===== config.mk =====
export PLATFORM = ihp-sg13g2
export DESIGN_NAME = lavadora_secuenciador
export DESIGN_NICKNAME = d
export VERILOG_FILES = /design/src/rtl/lavadora_pkg.sv /design/src/rtl/lavadora_timer.sv /design/src/rtl/lavadora_secuenciador.sv
export SDC_FILE = /design/constraint.sdc
export NUM_CORES = 1
export LEC_CHECK = 0
export BUFFER_PORTS_ARGS = -buffer_cell sg13g2_buf_2
export CAP_MARGIN = 20
export CORE_MARGIN = 20
export CORE_UTILIZATION = 55
export CTS_BUF_LIST = sg13g2_buf_8
export DETAILED_ROUTE_END_ITERATION = 10
export GPL_TIMING_DRIVEN = 0
export PLACE_DENSITY = 0.73
export SETUP_SLACK_MARGIN = 0.1
export SLEW_MARGIN = 40
export SYNTH_ARGS = -nofsm -noshare
export SYNTH_HDL_FRONTEND = slang
export SYNTH_SLANG_ARGS = --single-unit

===== constraint.sdc =====
create_clock -name clk -period 2.71 [get_ports clk]
set_input_delay 0.542 -clock clk [delete_from_list [all_inputs] [get_ports clk]]
set_output_delay 0.542 -clock clk [all_outputs]
set_load 0.05 [all_outputs]

===== src/rtl/lavadora_pkg.sv =====
// Shared types for the washer sequencer: state and service encodings and
// the actuator vector driven in each state.
package lavadora_pkg;

  typedef enum logic [3:0] {
    IDLE,
    LOCK,
    FILL,
    WASH,
    RINSE,
    DRAIN,
    SPIN,
    DRY,
    DONE,
    ABORT
  } state_e;

  typedef enum logic [1:0] {
    SVC_NONE,
    SVC_SECADO,
    SVC_LAVADO,
    SVC_PESADO
  } svc_e;

  typedef struct packed {
    logic door_lock;
    logic valve_fill;
    logic motor_wash;
    logic motor_spin;
    logic heater;
    logic drain_pump;
  } act_t;

  localparam act_t ACT_OFF   = act_t'(6'b000000);
  localparam act_t ACT_LOCK  = act_t'(6'b100000);
  localparam act_t ACT_FILL  = act_t'(6'b110000);
  localparam act_t ACT_WASH  = act_t'(6'b101000);
  localparam act_t ACT_DRAIN = act_t'(6'b100001);
  localparam act_t ACT_SPIN  = act_t'(6'b100101);
  localparam act_t ACT_DRY   = act_t'(6'b100110);
  localparam act_t ACT_ABORT = act_t'(6'b000001);

  function automatic act_t act_decode(input state_e s);
    act_t a;
    a = ACT_OFF;
    case (s)
      LOCK:        a = ACT_LOCK;
      FILL:        a = ACT_FILL;
      WASH, RINSE: a = ACT_WASH;
      DRAIN:       a = ACT_DRAIN;
      SPIN:        a = ACT_SPIN;
      DRY:         a = ACT_DRY;
      ABORT:       a = ACT_ABORT;
      default:     a = ACT_OFF;
    endcase
    return a;
  endfunction

endpackage


===== src/rtl/lavadora_timer.sv =====
// Phase timer: a TICK_DIV prescaler feeding a tick down-counter. load restarts
// both; expire is high during the final clock cycle of the loaded duration.
module lavadora_timer #(
  parameter int TICK_DIV = 4,
  parameter int TW       = 16
) (
  input  logic          clk,
  input  logic          reset,
  input  logic          load,
  input  logic [TW-1:0] dur,
  output logic          expire
);

  localparam int PW = (TICK_DIV > 1) ? $clog2(TICK_DIV) : 1;
  localparam logic [PW-1:0] PRESC_LAST = PW'(TICK_DIV - 1);

  logic [PW-1:0] presc_reg;
  logic [TW-1:0] ticks_reg;
  logic          tick;

  assign tick   = (presc_reg == PRESC_LAST);
  assign expire = tick && (ticks_reg == TW'(1));

  always_ff @(posedge clk) begin
    if (reset) begin
      presc_reg <= '0;
      ticks_reg <= '0;
    end else if (load) begin
      presc_reg <= '0;
      // A zero duration still has to last one tick.
      ticks_reg <= (dur == '0) ? TW'(1) : dur;
    end else if (ticks_reg != '0) begin
      if (tick) begin
        presc_reg <= '0;
        ticks_reg <= ticks_reg - TW'(1);
      end else begin
        presc_reg <= presc_reg + PW'(1);
      end
    end
  end

endmodule


===== src/rtl/lavadora_secuenciador.sv =====
// Washer phase sequencer: turns a one-cycle service grant into the timed
// actuator sequence. Define LAVADORA_PREWASH_EN to add a prewash pass to pesado.
module lavadora_secuenciador #(
  parameter int TICK_DIV = 4,
  parameter int TW       = 16,
  parameter int T_LOCK   = 2,
  parameter int T_FILL   = 6,
  parameter int T_WASH   = 10,
  parameter int T_RINSE  = 5,
  parameter int T_DRAIN  = 4,
  parameter int T_SPIN   = 6,
  parameter int T_DRY    = 12
) (
  input  logic clk,
  input  logic reset,
  input  logic req_secado,
  input  logic req_lavado,
  input  logic req_pesado,
  input  logic door_closed,
  output logic door_lock,
  output logic valve_fill,
  output logic motor_wash,
  output logic motor_spin,
  output logic heater,
  output logic drain_pump,
  output logic busy,
  output logic done,
  output logic aborted,
  output logic req_err
);

  import lavadora_pkg::*;

`ifdef LAVADORA_PREWASH_EN
  localparam logic [1:0] HEAVY_PASS = 2'd1;
  localparam logic [1:0] RINSE_PASS = 2'd2;
`else
  localparam logic [1:0] HEAVY_PASS = 2'd0;
  localparam logic [1:0] RINSE_PASS = 2'd1;
`endif

  // Doubled wash is formed one bit wider so overflow saturates instead of wrapping.
  localparam logic [TW:0]   WASH_X2    = {1'b0, TW'(T_WASH)} << 1;
  localparam logic [TW-1:0] WASH_HEAVY = WASH_X2[TW] ? '1 : WASH_X2[TW-1:0];

  state_e      state_reg, state_next;
  svc_e        svc_reg, svc_next;
  logic [1:0]  pass_reg, pass_next;
  act_t        act_reg;
  logic        busy_reg, done_reg, aborted_reg, req_err_reg;
  logic        req_any, req_one;
  logic        accept, reject, abort_set;
  logic        tmr_load, tmr_expire;
  logic [TW-1:0] dur_next;

  assign req_any = req_secado | req_lavado | req_pesado;
  assign req_one = ($countones({req_secado, req_lavado, req_pesado}) == 1);

  always_comb begin
    state_next = state_reg;
    svc_next   = svc_reg;
    pass_next  = pass_reg;
    accept     = 1'b0;
    reject     = 1'b0;
    abort_set  = 1'b0;
    case (state_reg)
      IDLE: begin
        if (req_any) begin
          if (req_one && door_closed) begin
            accept     = 1'b1;
            pass_next  = 2'd0;
            state_next = LOCK;
            if (req_secado)      svc_next = SVC_SECADO;
            else if (req_lavado) svc_next = SVC_LAVADO;
            else                 svc_next = SVC_PESADO;
          end else begin
            reject = 1'b1;
          end
        end
      end
      ABORT: if (tmr_expire) state_next = IDLE;
      DONE:  state_next = IDLE;
      default: begin
        if (!door_closed) begin
          abort_set  = 1'b1;
          state_next = ABORT;
        end else if (tmr_expire) begin
          case (state_reg)
            LOCK:  state_next = (svc_reg == SVC_SECADO) ? DRY : FILL;
            FILL:  state_next = (svc_reg == SVC_PESADO && pass_reg == RINSE_PASS) ? RINSE : WASH;
            WASH, RINSE: state_next = DRAIN;
            DRAIN: begin
              pass_next  = pass_reg + 2'd1;
              state_next = (svc_reg == SVC_PESADO && pass_reg != RINSE_PASS) ? FILL : SPIN;
            end
            SPIN, DRY: state_next = DONE;
            default:   state_next = IDLE;
          endcase
        end
      end
    endcase
  end

  // Duration of the phase being entered; only sampled when tmr_load is high.
  always_comb begin
    dur_next = '0;
    case (state_next)
      LOCK:  dur_next = TW'(T_LOCK);
      FILL:  dur_next = TW'(T_FILL);
      WASH:  dur_next = (svc_next == SVC_PESADO && pass_next == HEAVY_PASS) ? WASH_HEAVY : TW'(T_WASH);
      RINSE: dur_next = TW'(T_RINSE);
      DRAIN, ABORT: dur_next = TW'(T_DRAIN);
      SPIN:  dur_next = TW'(T_SPIN);
      DRY:   dur_next = TW'(T_DRY);
      default: dur_next = '0;
    endcase
  end

  assign tmr_load = (state_next != state_reg);

  lavadora_timer #(
    .TICK_DIV(TICK_DIV),
    .TW      (TW)
  ) u_timer (
    .clk   (clk),
    .reset (reset),
    .load  (tmr_load),
    .dur   (dur_next),
    .expire(tmr_expire)
  );

  always_ff @(posedge clk) begin
    if (reset) begin
      state_reg <= IDLE;
      svc_reg   <= SVC_NONE;
      pass_reg  <= 2'd0;
    end else begin
      state_reg <= state_next;
      svc_reg   <= svc_next;
      pass_reg  <= pass_next;
    end
  end

  // Outputs decode the next state so they line up with the state register.
  always_ff @(posedge clk) begin
    if (reset) begin
      act_reg     <= ACT_OFF;
      busy_reg    <= 1'b0;
      done_reg    <= 1'b0;
      aborted_reg <= 1'b0;
      req_err_reg <= 1'b0;
    end else begin
      act_reg     <= act_decode(state_next);
      busy_reg    <= (state_next != IDLE);
      done_reg    <= (state_next == DONE);
      req_err_reg <= reject;
      if (abort_set)   aborted_reg <= 1'b1;
      else if (accept) aborted_reg <= 1'b0;
    end
  end

  assign door_lock  = act_reg.door_lock;
  assign valve_fill = act_reg.valve_fill;
  assign motor_wash = act_reg.motor_wash;
  assign motor_spin = act_reg.motor_spin;
  assign heater     = act_reg.heater;
  assign drain_pump = act_reg.drain_pump;
  assign busy       = busy_reg;
  assign done       = done_reg;
  assign aborted    = aborted_reg;
  assign req_err    = req_err_reg;

endmodule


Word level (Yosys, flattened, before mapping)
Memory sizes are Yosys's and may differ from the RTL's. A register that Yosys moved wholly into a read port is not among the register bits.
Cells that the tools add are included.
{"block": "word_totals", "in_bits": 6, "latch_bits": 0, "mem_bits_rw": 0, "romBits": 96, "reg_bits": 30, "wordCells": 104, "out_inout_bits": 10, "n_memories": 1}
{"name": "(name not given)", "depth": 16, "width": 6, "read_ports": 1, "rd_clocked_by_memory_dff": 1, "write_ports": 0, "line_no": "lavadora_pkg.sv:46", "text": "case (s)"}
{"block": "op_classes", "shift": 0, "addsub": 5, "mul": 0, "bitwise_logic": 4, "n_div": 0, "n_eq_ne": 27, "muxes": 36, "reduce_logical": 22, "n_lt_le_gt_ge": 0}
{"cell": "$mux W16", "count": 3}
{"cell": "$eq A4 B3 Y1 const B", "count": 8}
{"cell": "$pmux W5 S6", "count": 1}
{"cell": "$mux W2", "count": 10}
{"cell": "$mux W4", "count": 5}
{"cell": "$pmux W4 S5", "count": 1}
{"cell": "$eq A16 B1 Y1 const B", "count": 1}
{"cell": "$eq A4 B2 Y1 const B", "count": 4}
{"cell": "$eq A4 B4 Y1 const B", "count": 4}
{"cell": "$logic_not A16 Y1", "count": 1}
{"cell": "$reduce_bool A16 Y1", "count": 1}
{"cell": "$sub A16 B1 Y16 const B", "count": 1}
{"cell": "$pmux W4 S3", "count": 1}
{"cell": "$reduce_or A2 Y1", "count": 6}
{"cell": "$mux W5", "count": 2}
{"cell": "$mux W1", "count": 9}
{"cell": "$mux W3", "count": 3}
{"cell": "$eq A4 B1 Y1 const B", "count": 2}
{"cell": "$eq A2 B2 Y1 const B", "count": 3}
{"cell": "$reduce_bool A2 Y1", "count": 3}
{"cell": "$reduce_or A3 Y1", "count": 2}
{"cell": "$logic_and A1 B1 Y1", "count": 5}
{"cell": "$add A2 B1 Y2 const B", "count": 2}
{"cell": "$eq A2 B1 Y1 const B", "count": 2}
{"cell": "12 further kinds", "count": 14}

Depth between registers and ports, before layout
Gate-level depths: netlist of run 1.
{"block": "logic_depth", "depth_word": 14, "depth_mapped": 11, "mapped_depth_nobuf": 8}

By module
From an unflattened synthesis of run 1, not the netlist that was laid out.
{"block": "hier_totals", "cells_unflattened": 288, "area_unflattened_um2": 4323.6}
{"module": "lavadora_secuenciador", "instances": 1, "area_per_inst_um2": 2235.2, "cells_each": 154}
{"module": "lavadora_timer", "instances": 1, "area_per_inst_um2": 2088.4, "cells_each": 134}

Least setup slack after synthesis of run 1
Ideal clock, no wire load.
{"block": "synth_path", "path_type": "input to register", "startpoint": "input port door_closed", "endpoint": "register u_timer.ticks_reg[2]", "slack_ns": 1.005, "cell_stages": 10, "arrival_time_ns": 1.589, "cell_sequence": "buf_1 > and2_1 > o21ai_1 > buf_1 > o21ai_1 > a221oi_1 > buf_1 > a21oi_1 > a221oi_1 > or2_1"}
{"block": "synth_via", "elab_chain_cells": 11, "word_cells_on_any_way": 34, "classes_between": "10 x eq/ne; 15 x mux; 9 x reduce/logical"}
{"item": "start, declared", "line_no": "lavadora_secuenciador.sv:19", "text": "input logic door_closed,"}
{"item": "branches (longest 11 deep; another with $logic_not A16 Y1)"}
{"item": "end signal, assigned", "line_no": "lavadora_timer.sv:31", "text": "ticks_reg <= (dur == '0) ? TW'(1) : dur;"}
{"item": "end signal, assigned", "line_no": "lavadora_timer.sv:35", "text": "ticks_reg <= ticks_reg - TW'(1);"}
{"item": "end, declared", "line_no": "lavadora_timer.sv:18", "text": "logic [TW-1:0] ticks_reg;"}
Several ways; the timed one is not identified.
A chain may end at the register's enable or synchronous reset.

Worst setup path after layout of run 1
Ends and elaborated chain as after synthesis.

==> results of run 1 <==
-- path summary, 6_finish.rpt --
path                         start               endpoint  slack [ns]  cells after the start
max                    door_closed   u_timer.ticks_reg[2]        0.58                     14
min          u_timer.ticks_reg[11]  u_timer.ticks_reg[11]        0.32                      2
max reg2reg           state_reg[1]   u_timer.ticks_reg[2]        0.72                     12
min reg2reg  u_timer.ticks_reg[11]  u_timer.ticks_reg[11]        0.32                      2
-- critical path, cell delays in order --
cell      delay, ns
buf_2          0.06
buf_1          0.10
buf_1          0.16
and2_1         0.13
o21ai_1        0.04
buf_1          0.12
buf_1          0.18
o21ai_1        0.07
a221oi_1       0.12
buf_1          0.14
buf_1          0.17
a21oi_1        0.08
a221oi_1       0.15
or2_1          0.11
-- final cells by class --
type | count | area (sq um) | area share [%]
multi-input cells | 195 | 1940 | 42.9
flip-flops and latches | 36 | 1760 | 38.9
tie cells | 36 | 261 | 5.77
clock buffers | 9 | 212 | 4.69
repair buffers | 22 | 185 | 4.09
plain buffers | 11 | 81.6 | 1.80
inverters | 11 | 59.9 | 1.32
clock inverters | 4 | 21.8 | 0.481
-- power groups by stage --
stage | sequential (mW) | combinational, mW | clock, mW
global placement | 0.757 | 0.0980 | 0
floorplan | 0.763 | 0.0684 | 0
CTS | 0.752 | 0.104 | 0.401
global route | 0.753 | 0.116 | 0.422
detailed placement | 0.758 | 0.102 | 0
finish | 0.752 | 0.104 | 0.392
-- metal layers --
| metal | track usage [%] | vias up | share of wire [%] |
|---|---|---|---|
| Metal5 | 0 | - | 0 |
| Metal4 | 0.0912 | 0 | 3.1 |
| Metal3 | 10.1 | 36 | 45 |
| Metal2 | 16.0 | 805 | 52 |
| Metal1 | - | 1021 | - |
-- cells in the final DEF, fill, tap and decap left out --
| cell | netlist | routed |
|---|---|---|
| a21oi_1 | 21 | 21 |
| nand4_1 | 4 | 4 |
| a21o_1 | 8 | 8 |
| or4_2 | 3 | 3 |
| and3_1 | 2 | 2 |
| tiehi | 1 | 36 |
| nor2_1 | 32 | 32 |
| nor4_1 | 4 | 4 |
| and4_1 | 1 | 1 |
| or4_1 | 1 | 1 |
| buf_8 | 0 | 9 |
| nor2b_1 | 12 | 12 |
| xor2_1 | 2 | 2 |
| and2_1 | 7 | 7 |
| nand3b_1 | 5 | 5 |
| a22oi_1 | 5 | 5 |
| o21ai_1 | 18 | 18 |
| a221oi_1 | 5 | 5 |
| or2_1 | 6 | 6 |
| nand3_1 | 8 | 8 |
| xnor2_1 | 8 | 8 |
| dfrbpq_1 | 36 | 36 |
| or3_1 | 4 | 4 |
| nand2_1 | 17 | 17 |
| a21oi_2 | 2 | 2 |
| nand2b_1 | 3 | 3 |
| or3_2 | 1 | 1 |
| nor3_2 | 2 | 2 |
| buf_2 | 1 | 15 |
| inv_1 | 11 | 15 |
| nor3_1 | 12 | 12 |
| buf_1 | 10 | 18 |
| nor4_2 | 2 | 2 |
-- Yosys cell counts --
cell,instances
tiehi,1
and3_1,2
xnor2_1,8
nand2_1,17
nand2b_1,3
nor3_2,2
nor2_1,32
buf_2,1
a22oi_1,5
inv_1,11
a21o_1,8
nor4_2,2
or4_2,3
or4_1,1
a221oi_1,5
nand4_1,4
and4_1,1
a21oi_1,21
nor3_1,12
nor2b_1,12
or3_1,4
nand3_1,8
o21ai_1,18
buf_1,10
dfrbpq_1,36
or3_2,1
xor2_1,2
nor4_1,4
and2_1,7
or2_1,6
a21oi_2,2
nand3b_1,5
-- logic make-up (layout without fill, tap and decap cells) --
logic type             count (synthesis)  count (layout)  share of synthesized area (%)
other                                  1              36                          0.188
flip-flops                            36              36                           45.7
AO/OA/AOI/OAI                         59              59                           15.9
buffers and inverters                 22              57                           3.67
AND/OR/NAND/NOR                      126             126                           30.8
XOR/XNOR                              10              10                           3.76
==> summary.txt, run 1 <==
Fill cells - 362
clock skew - 0.00523 ns
max frequency - 469 MHz
First DRT Iteration DRCs - 154
Sw Ratio - 17.7%
max-cap violations - 0
H-tree depth - 3
Comb power frac - 8.3%
Root Buffer - buf_8
worst slack, placed - 0.436 ns
TritonCTS clock tree - built
final period utilization - 78.7%
Clock transition at path regs - 0.03 ns
vias in the first global route - 1,916
LEAKAGE - 147 nW
Layout Cells excl Fill - 324
Post-route DRC - 0
CP required - 2.76 ns
vias per inst - 5.75
unrepaired setup endpoints after global routing - no
Finished Cell Area - 4530 sq um
Worst Setup End Kind - register
sequential area share after synthesis - 45.7%
critical path class - primary input to register
Arrival @ worst endpoint - 2.18 ns
gr usage total - 6.34%
sequential cell fraction of total power - 60.3%
Placed Instances - 311
row count - 21
gpl congestion - 0.466
Worst Hold Class - register to register
final setup margin - 0.578 ns
placed instance area - 4290 sq um
Final Max Slew Viols - 0
Core ar. - 6630 sq um
area grow syn2layout - 17.5%
antenna viol nets, final - 0
synthesized instance count - 254
P_int - 1.03 mW
Resize count post-CTS - 0
dpl hpwl - 5140 um
first-pass GRT wire length - 11,200 um
Setup violations, final - 0
Synth area leaders - dfrbpq_1 46%, nor2_1 6.0%, a21oi_1 4.9%
GRT Residual Overflow - 0
post-layout util - 68.3%
Pwr Total - 1.25 mW
mapped cell area - 3860 sq um
routed length on Metal2 - 3430 um
Mean Syn Cell Area - 15.2 sq um
cts hold-fix bufs - 0
Worst Max-Slew Pin Slew - 0.477 ns
crit path launch type - primary input
largest net degree at the start of global routing - 9
Hold Slack - 0.317 ns
Distinct cells, synth - 32
PwrDens - 276 nW/um^2
final-stage net count - 328
n_taps - 0
DIE HEIGHT - 124 um
clock network power share - 31.4%
max-fanout violation count - 0
crit-path max FO - 8
antenna violations before repair - 0
routed wl Metal3 - 2960 um
Hold Vio Cnt, Final - 0
run status - complete, no violations
DR vias - 1,862
starting density of the core - 58.2%
IO Count - 16
DRT Pass-1 Iters - 4
Worst-Skew Late Latency - 0.17 ns
total CTS buffers - 9
#FFs+latches synth - 36
Psw - 220 uW
Largest register FFs - 16
postcts setup bufs - 0
clk buf depth - 2
Metal4 WL - 208 um
Routed WL - 6610 um
ant diodes - 0
peak supply drop - 0.00213 V
Yosys top cell area share - 45.7%
Die W - 124 um
cell taking the most area after synthesis - dfrbpq_1
Period minus WS final - 2.13 ns
share of cells above drive strength 1 - 10.5%
routed len/inst - 20.4 um
Clock Sinks - 36
Slew HR - 81.0%
die area - 15,300 sq um
Port Buffers - 14
TNS Setup - 0 ns
Yosys warning total - 1
Note: power is estimated with default switching activity, not from simulation.
==> run 2: changes to the inputs <==
- ABC_AREA: unset -> 1
- PLACE_DENSITY: 0.73 -> 0.76
- clock period: 2.71 -> 1.9 ns (I/O delays scaled with it)
==> summary.txt, run 2 <==
Top FF cell, synth - dfrbpq_1 (unchanged)
First DRT Iteration DRCs - 99 (was 154)
final-stage net count - 375 (was 328)
mapped cell area - 3870 sq um (was 3860 sq um)
GRT Residual Overflow - 0 (unchanged)
Sw Ratio - 22.4% (was 17.7%)
sequential cell fraction of total power - 54.6% (was 60.3%)
clock skew - 0.00260 ns (was 0.00523 ns)
RR Startpoint - u_timer.ticks_reg[5] (was state_reg[1])
reg2reg setup slack - 0.20 ns (was 0.72 ns)
Yosys warning total - 1 (unchanged)
vias per inst - 5.21 (was 5.75)
Worst Hold Class - register to register (unchanged)
LEAKAGE - 139 nW (was 147 nW)
routed len/inst - 17.7 um (was 20.4 um)
simple-gate portion of the synthesized area - 34.3% (was 30.8%)
antenna viol nets, final - 0 (unchanged)
total CTS buffers - 9 (unchanged)
Post-route DRC - 0 (unchanged)
Metal4 WL - 152 um (was 208 um)
Period minus WS final - 1.70 ns
worst path cell trace - nor2_2, nand2_1, nor2b_2, nand3_1, buf_2, nand2_1, nand3_1, xnor2_1, nor2_1, nand2_1, nor2_2, nand2_2, buf_8, buf_4, a21oi_2 (was buf_2, buf_1, buf_1, and2_1, o21ai_1, buf_1, buf_1, o21ai_1, a221oi_1, buf_1, buf_1, a21oi_1, a221oi_1, or2_1)
CP Capture Point - u_timer.ticks_reg[8] (was u_timer.ticks_reg[2])
Clock Sinks - 36 (unchanged)
dpl hpwl - 4700 um (was 5140 um)
IO Count - 16 (unchanged)
most frequent cells in the layout - 56 x nand2_1, 36 x tiehi, 35 x dfrbpq_1, 34 x nor2_1, 32 x inv_1 (was 36 x dfrbpq_1, 36 x tiehi, 32 x nor2_1, 21 x a21oi_1)
WHS Path Cells - 2 (unchanged)
crit-path max FO - 8 (unchanged)
Finished Cell Area - 4770 sq um (was 4530 sq um)
Root Buffer - buf_8 (unchanged)
TNS Setup - 0 ns (unchanged)
Crit-path slowest cell - dfrbpq_1 (was buf_1)
Slew HR - 91.7% (was 81.0%)
die area - 15,400 sq um (was 15,300 sq um)
Port Buffers - 14 (unchanged)
post-synthesis compound-gate area fraction - 10.7% (was 15.9%)
routed wl Metal3 - 2620 um (was 2960 um)
most frequent cells after synthesis - 62 x nand2_1, 40 x nor2_1, 36 x dfrbpq_1 (was 36 x dfrbpq_1, 32 x nor2_1, 21 x a21oi_1)
peak supply drop - 0.00721 V (was 0.00213 V)
DR vias - 1,932 (was 1,862)
crit path launch type - register (was primary input)
Mean Syn Cell Area - 13.6 sq um (was 15.2 sq um)
max frequency - 588 MHz
largest net degree at the start of global routing - 9 (unchanged)
ant diodes - 0 (unchanged)
Largest register FFs - 16 (unchanged)
routed length on Metal2 - 3780 um (was 3430 um)
largest family of logic cells by synthesized area - simple AND/OR/NAND/NOR gates (unchanged)
share of cells above drive strength 1 - 20.8% (was 10.5%)
Worst Setup SP - u_timer.ticks_reg[5] (was door_closed)
starting density of the core - 58.4% (was 58.2%)
Die W - 124 um (about the same)
#FFs+latches synth - 36 (unchanged)
run status - complete, no violations (unchanged)
TritonCTS clock tree - built (unchanged)
Fill cells - 339 (was 362)
DIE HEIGHT - 124 um (about the same)
n_taps - 0 (unchanged)
synthesized instance count - 284 (was 254)
Worst-Skew Late Latency - 0.17 ns (about the same)
row count - 21 (unchanged)
most used cell along the critical path - nand2_1 (was buf_1)
CP required - 1.94 ns (was 2.76 ns)
Psw - 464 uW (was 220 uW)
Largest stage delay, worst path - 0.19 ns (was 0.18 ns)
PwrDens - 434 nW/um^2 (was 276 nW/um^2)
DRT Pass-1 Iters - 4 (unchanged)
Yosys top cell area share - 45.5% (was 45.7%)
Final Max Slew Viols - 0 (unchanged)
Pwr Total - 2.07 mW (was 1.25 mW)
Synth area leaders - dfrbpq_1 46%, nand2_1 12%, nor2_1 7.5% (was dfrbpq_1 46%, nor2_1 6.0%, a21oi_1 4.9%)
Distinct cells, synth - 27 (was 32)
Comb power frac - 18.4% (was 8.3%)
Setup violations, final - 0 (unchanged)
cell taking the most area after synthesis - dfrbpq_1 (unchanged)
Worst Max-Slew Pin Slew - 0.207 ns (was 0.477 ns)
vias in the first global route - 1,833 (was 1,916)
gr usage total - 5.91% (was 6.34%)
clk buf depth - 2 (unchanged)
antenna violations before repair - 0 (unchanged)
final period utilization - 89.6%
Worst Reg-to-Reg Cells - 15 (was 12)
multiplexer area fraction after synthesis - 0% (unchanged)
placed instance area - 4270 sq um (was 4290 sq um)
max-fanout violation count - 0 (unchanged)
clock network power share - 27.0% (was 31.4%)
max-cap violations - 0 (unchanged)
worst flop-to-flop path endpoint - u_timer.ticks_reg[8] (was u_timer.ticks_reg[2])
cts hold-fix bufs - 0 (unchanged)
area grow syn2layout - 23.3% (was 17.5%)
XOR/XNOR Fraction of Synth Area - 3.00% (was 3.76%)
Arrival @ worst endpoint - 1.74 ns (was 2.18 ns)
critical path class - register to register (was primary input to register)
first-pass GRT wire length - 10,500 um (was 11,200 um)
Routed WL - 6550 um (was 6610 um)
commonest non-fill, non-tap cell in the layout - nand2_1
count leader, synth - nand2_1 (was dfrbpq_1)
unrepaired setup endpoints after global routing - no (unchanged)
Clock transition at path regs - 0.03 ns (about the same)
H-tree depth - 3 (unchanged)
Core ar. - 6630 sq um (unchanged)
P_int - 1.61 mW (was 1.03 mW)
Worst Setup End Kind - register (unchanged)
Hold Vio Cnt, Final - 0 (unchanged)
gpl congestion - 0.461 (was 0.466)
sequential area share after synthesis - 45.5% (was 45.7%)
run 2: changes by cell type after synthesis, moves of 6 or more:
cell and delta:
a21o_1 -8, a21oi_2 +6, buf_1 -8, inv_1 +18, nand2_1 +45, nor2_1 +8
nor2_2 +8, or2_1 -6
run 2: worst max-delay path, delay by kind of cell, from the launching register on:
family          cells  cell delay (ns)
xor+xnor            1             0.12
simple gates       10             0.86
compound gates      1             0.07
buf+inv             3             0.33
flops               1             0.19
run 2: cells by family (layout without fill, tap and decap cells):
kind of cell              after synthesis  in the layout
other                                   1             36
buffers and inverters                  38             90
xor gates and xnor gates                8              8
AOI/OAI and AO/OA                      40             40
and+or+nand+nor                       161            161
DFF                                    36             36
run 2: worst min-delay path by stage:
stage	slack [ns]	start	endpoint
6_report	0.30	aborted	aborted
5_1_grt	0.32	aborted	aborted
4_1_cts	0.30	aborted	aborted
3_5_place_dp	0.29	aborted	aborted
3_3_place_gp	0.28	u_timer.ticks_reg[15]	u_timer.ticks_reg[15]
2_1_floorplan	0.27	u_timer.ticks_reg[15]	u_timer.ticks_reg[15]
run 2: routing by layer:
metal   track usage [%]  vias up  part of all wire [%]
Metal5                0        -                     0
Metal2             15.9      825                    58
Metal4                0        0                   2.3
Metal3             8.66       35                    40
Metal1                -     1072                     -
run 2: power groups by stage:
stage                     sequential, mW  clock, mW  combinational (mW)
after floorplan                     1.15          0               0.241
after global placement              1.14          0               0.321
after detailed placement            1.14          0               0.324
after CTS                           1.13      0.575               0.333
after global routing                1.14      0.608               0.423
final                               1.13      0.560               0.382
run 2: per-stage QoR:
step           setup slack, ns  hold WS [ns]  util (%)  instances
2_1_floorplan            0.269         0.272         -        319
3_3_place_gp           -0.0478         0.284      64.1        333
3_5_place_dp            -0.271         0.292      64.4        335
4_1_cts                  0.124         0.300      68.7        353
5_1_grt                 0.0850         0.321      72.0        371
6_report                 0.198         0.296      72.0        371
run 2: what timing repair did:
action,in CTS,in global routing
gates resized for setup,6,21
pin swaps,3,6
setup buffers,5,18
setup endpoints to repair,18,16
run 2: final cells by class:
cell class,count,area [sq um],share of cell area [%]
tie,36,261,5.47
buffer,3,38.1,0.798
clock buffer,9,212,4.45
sequential,36,1770,37.0
timing repair buffer,39,337,7.07
multi-input combinational,209,1930,40.4
inverter,35,207,4.33
clock inverter,4,21.8,0.456
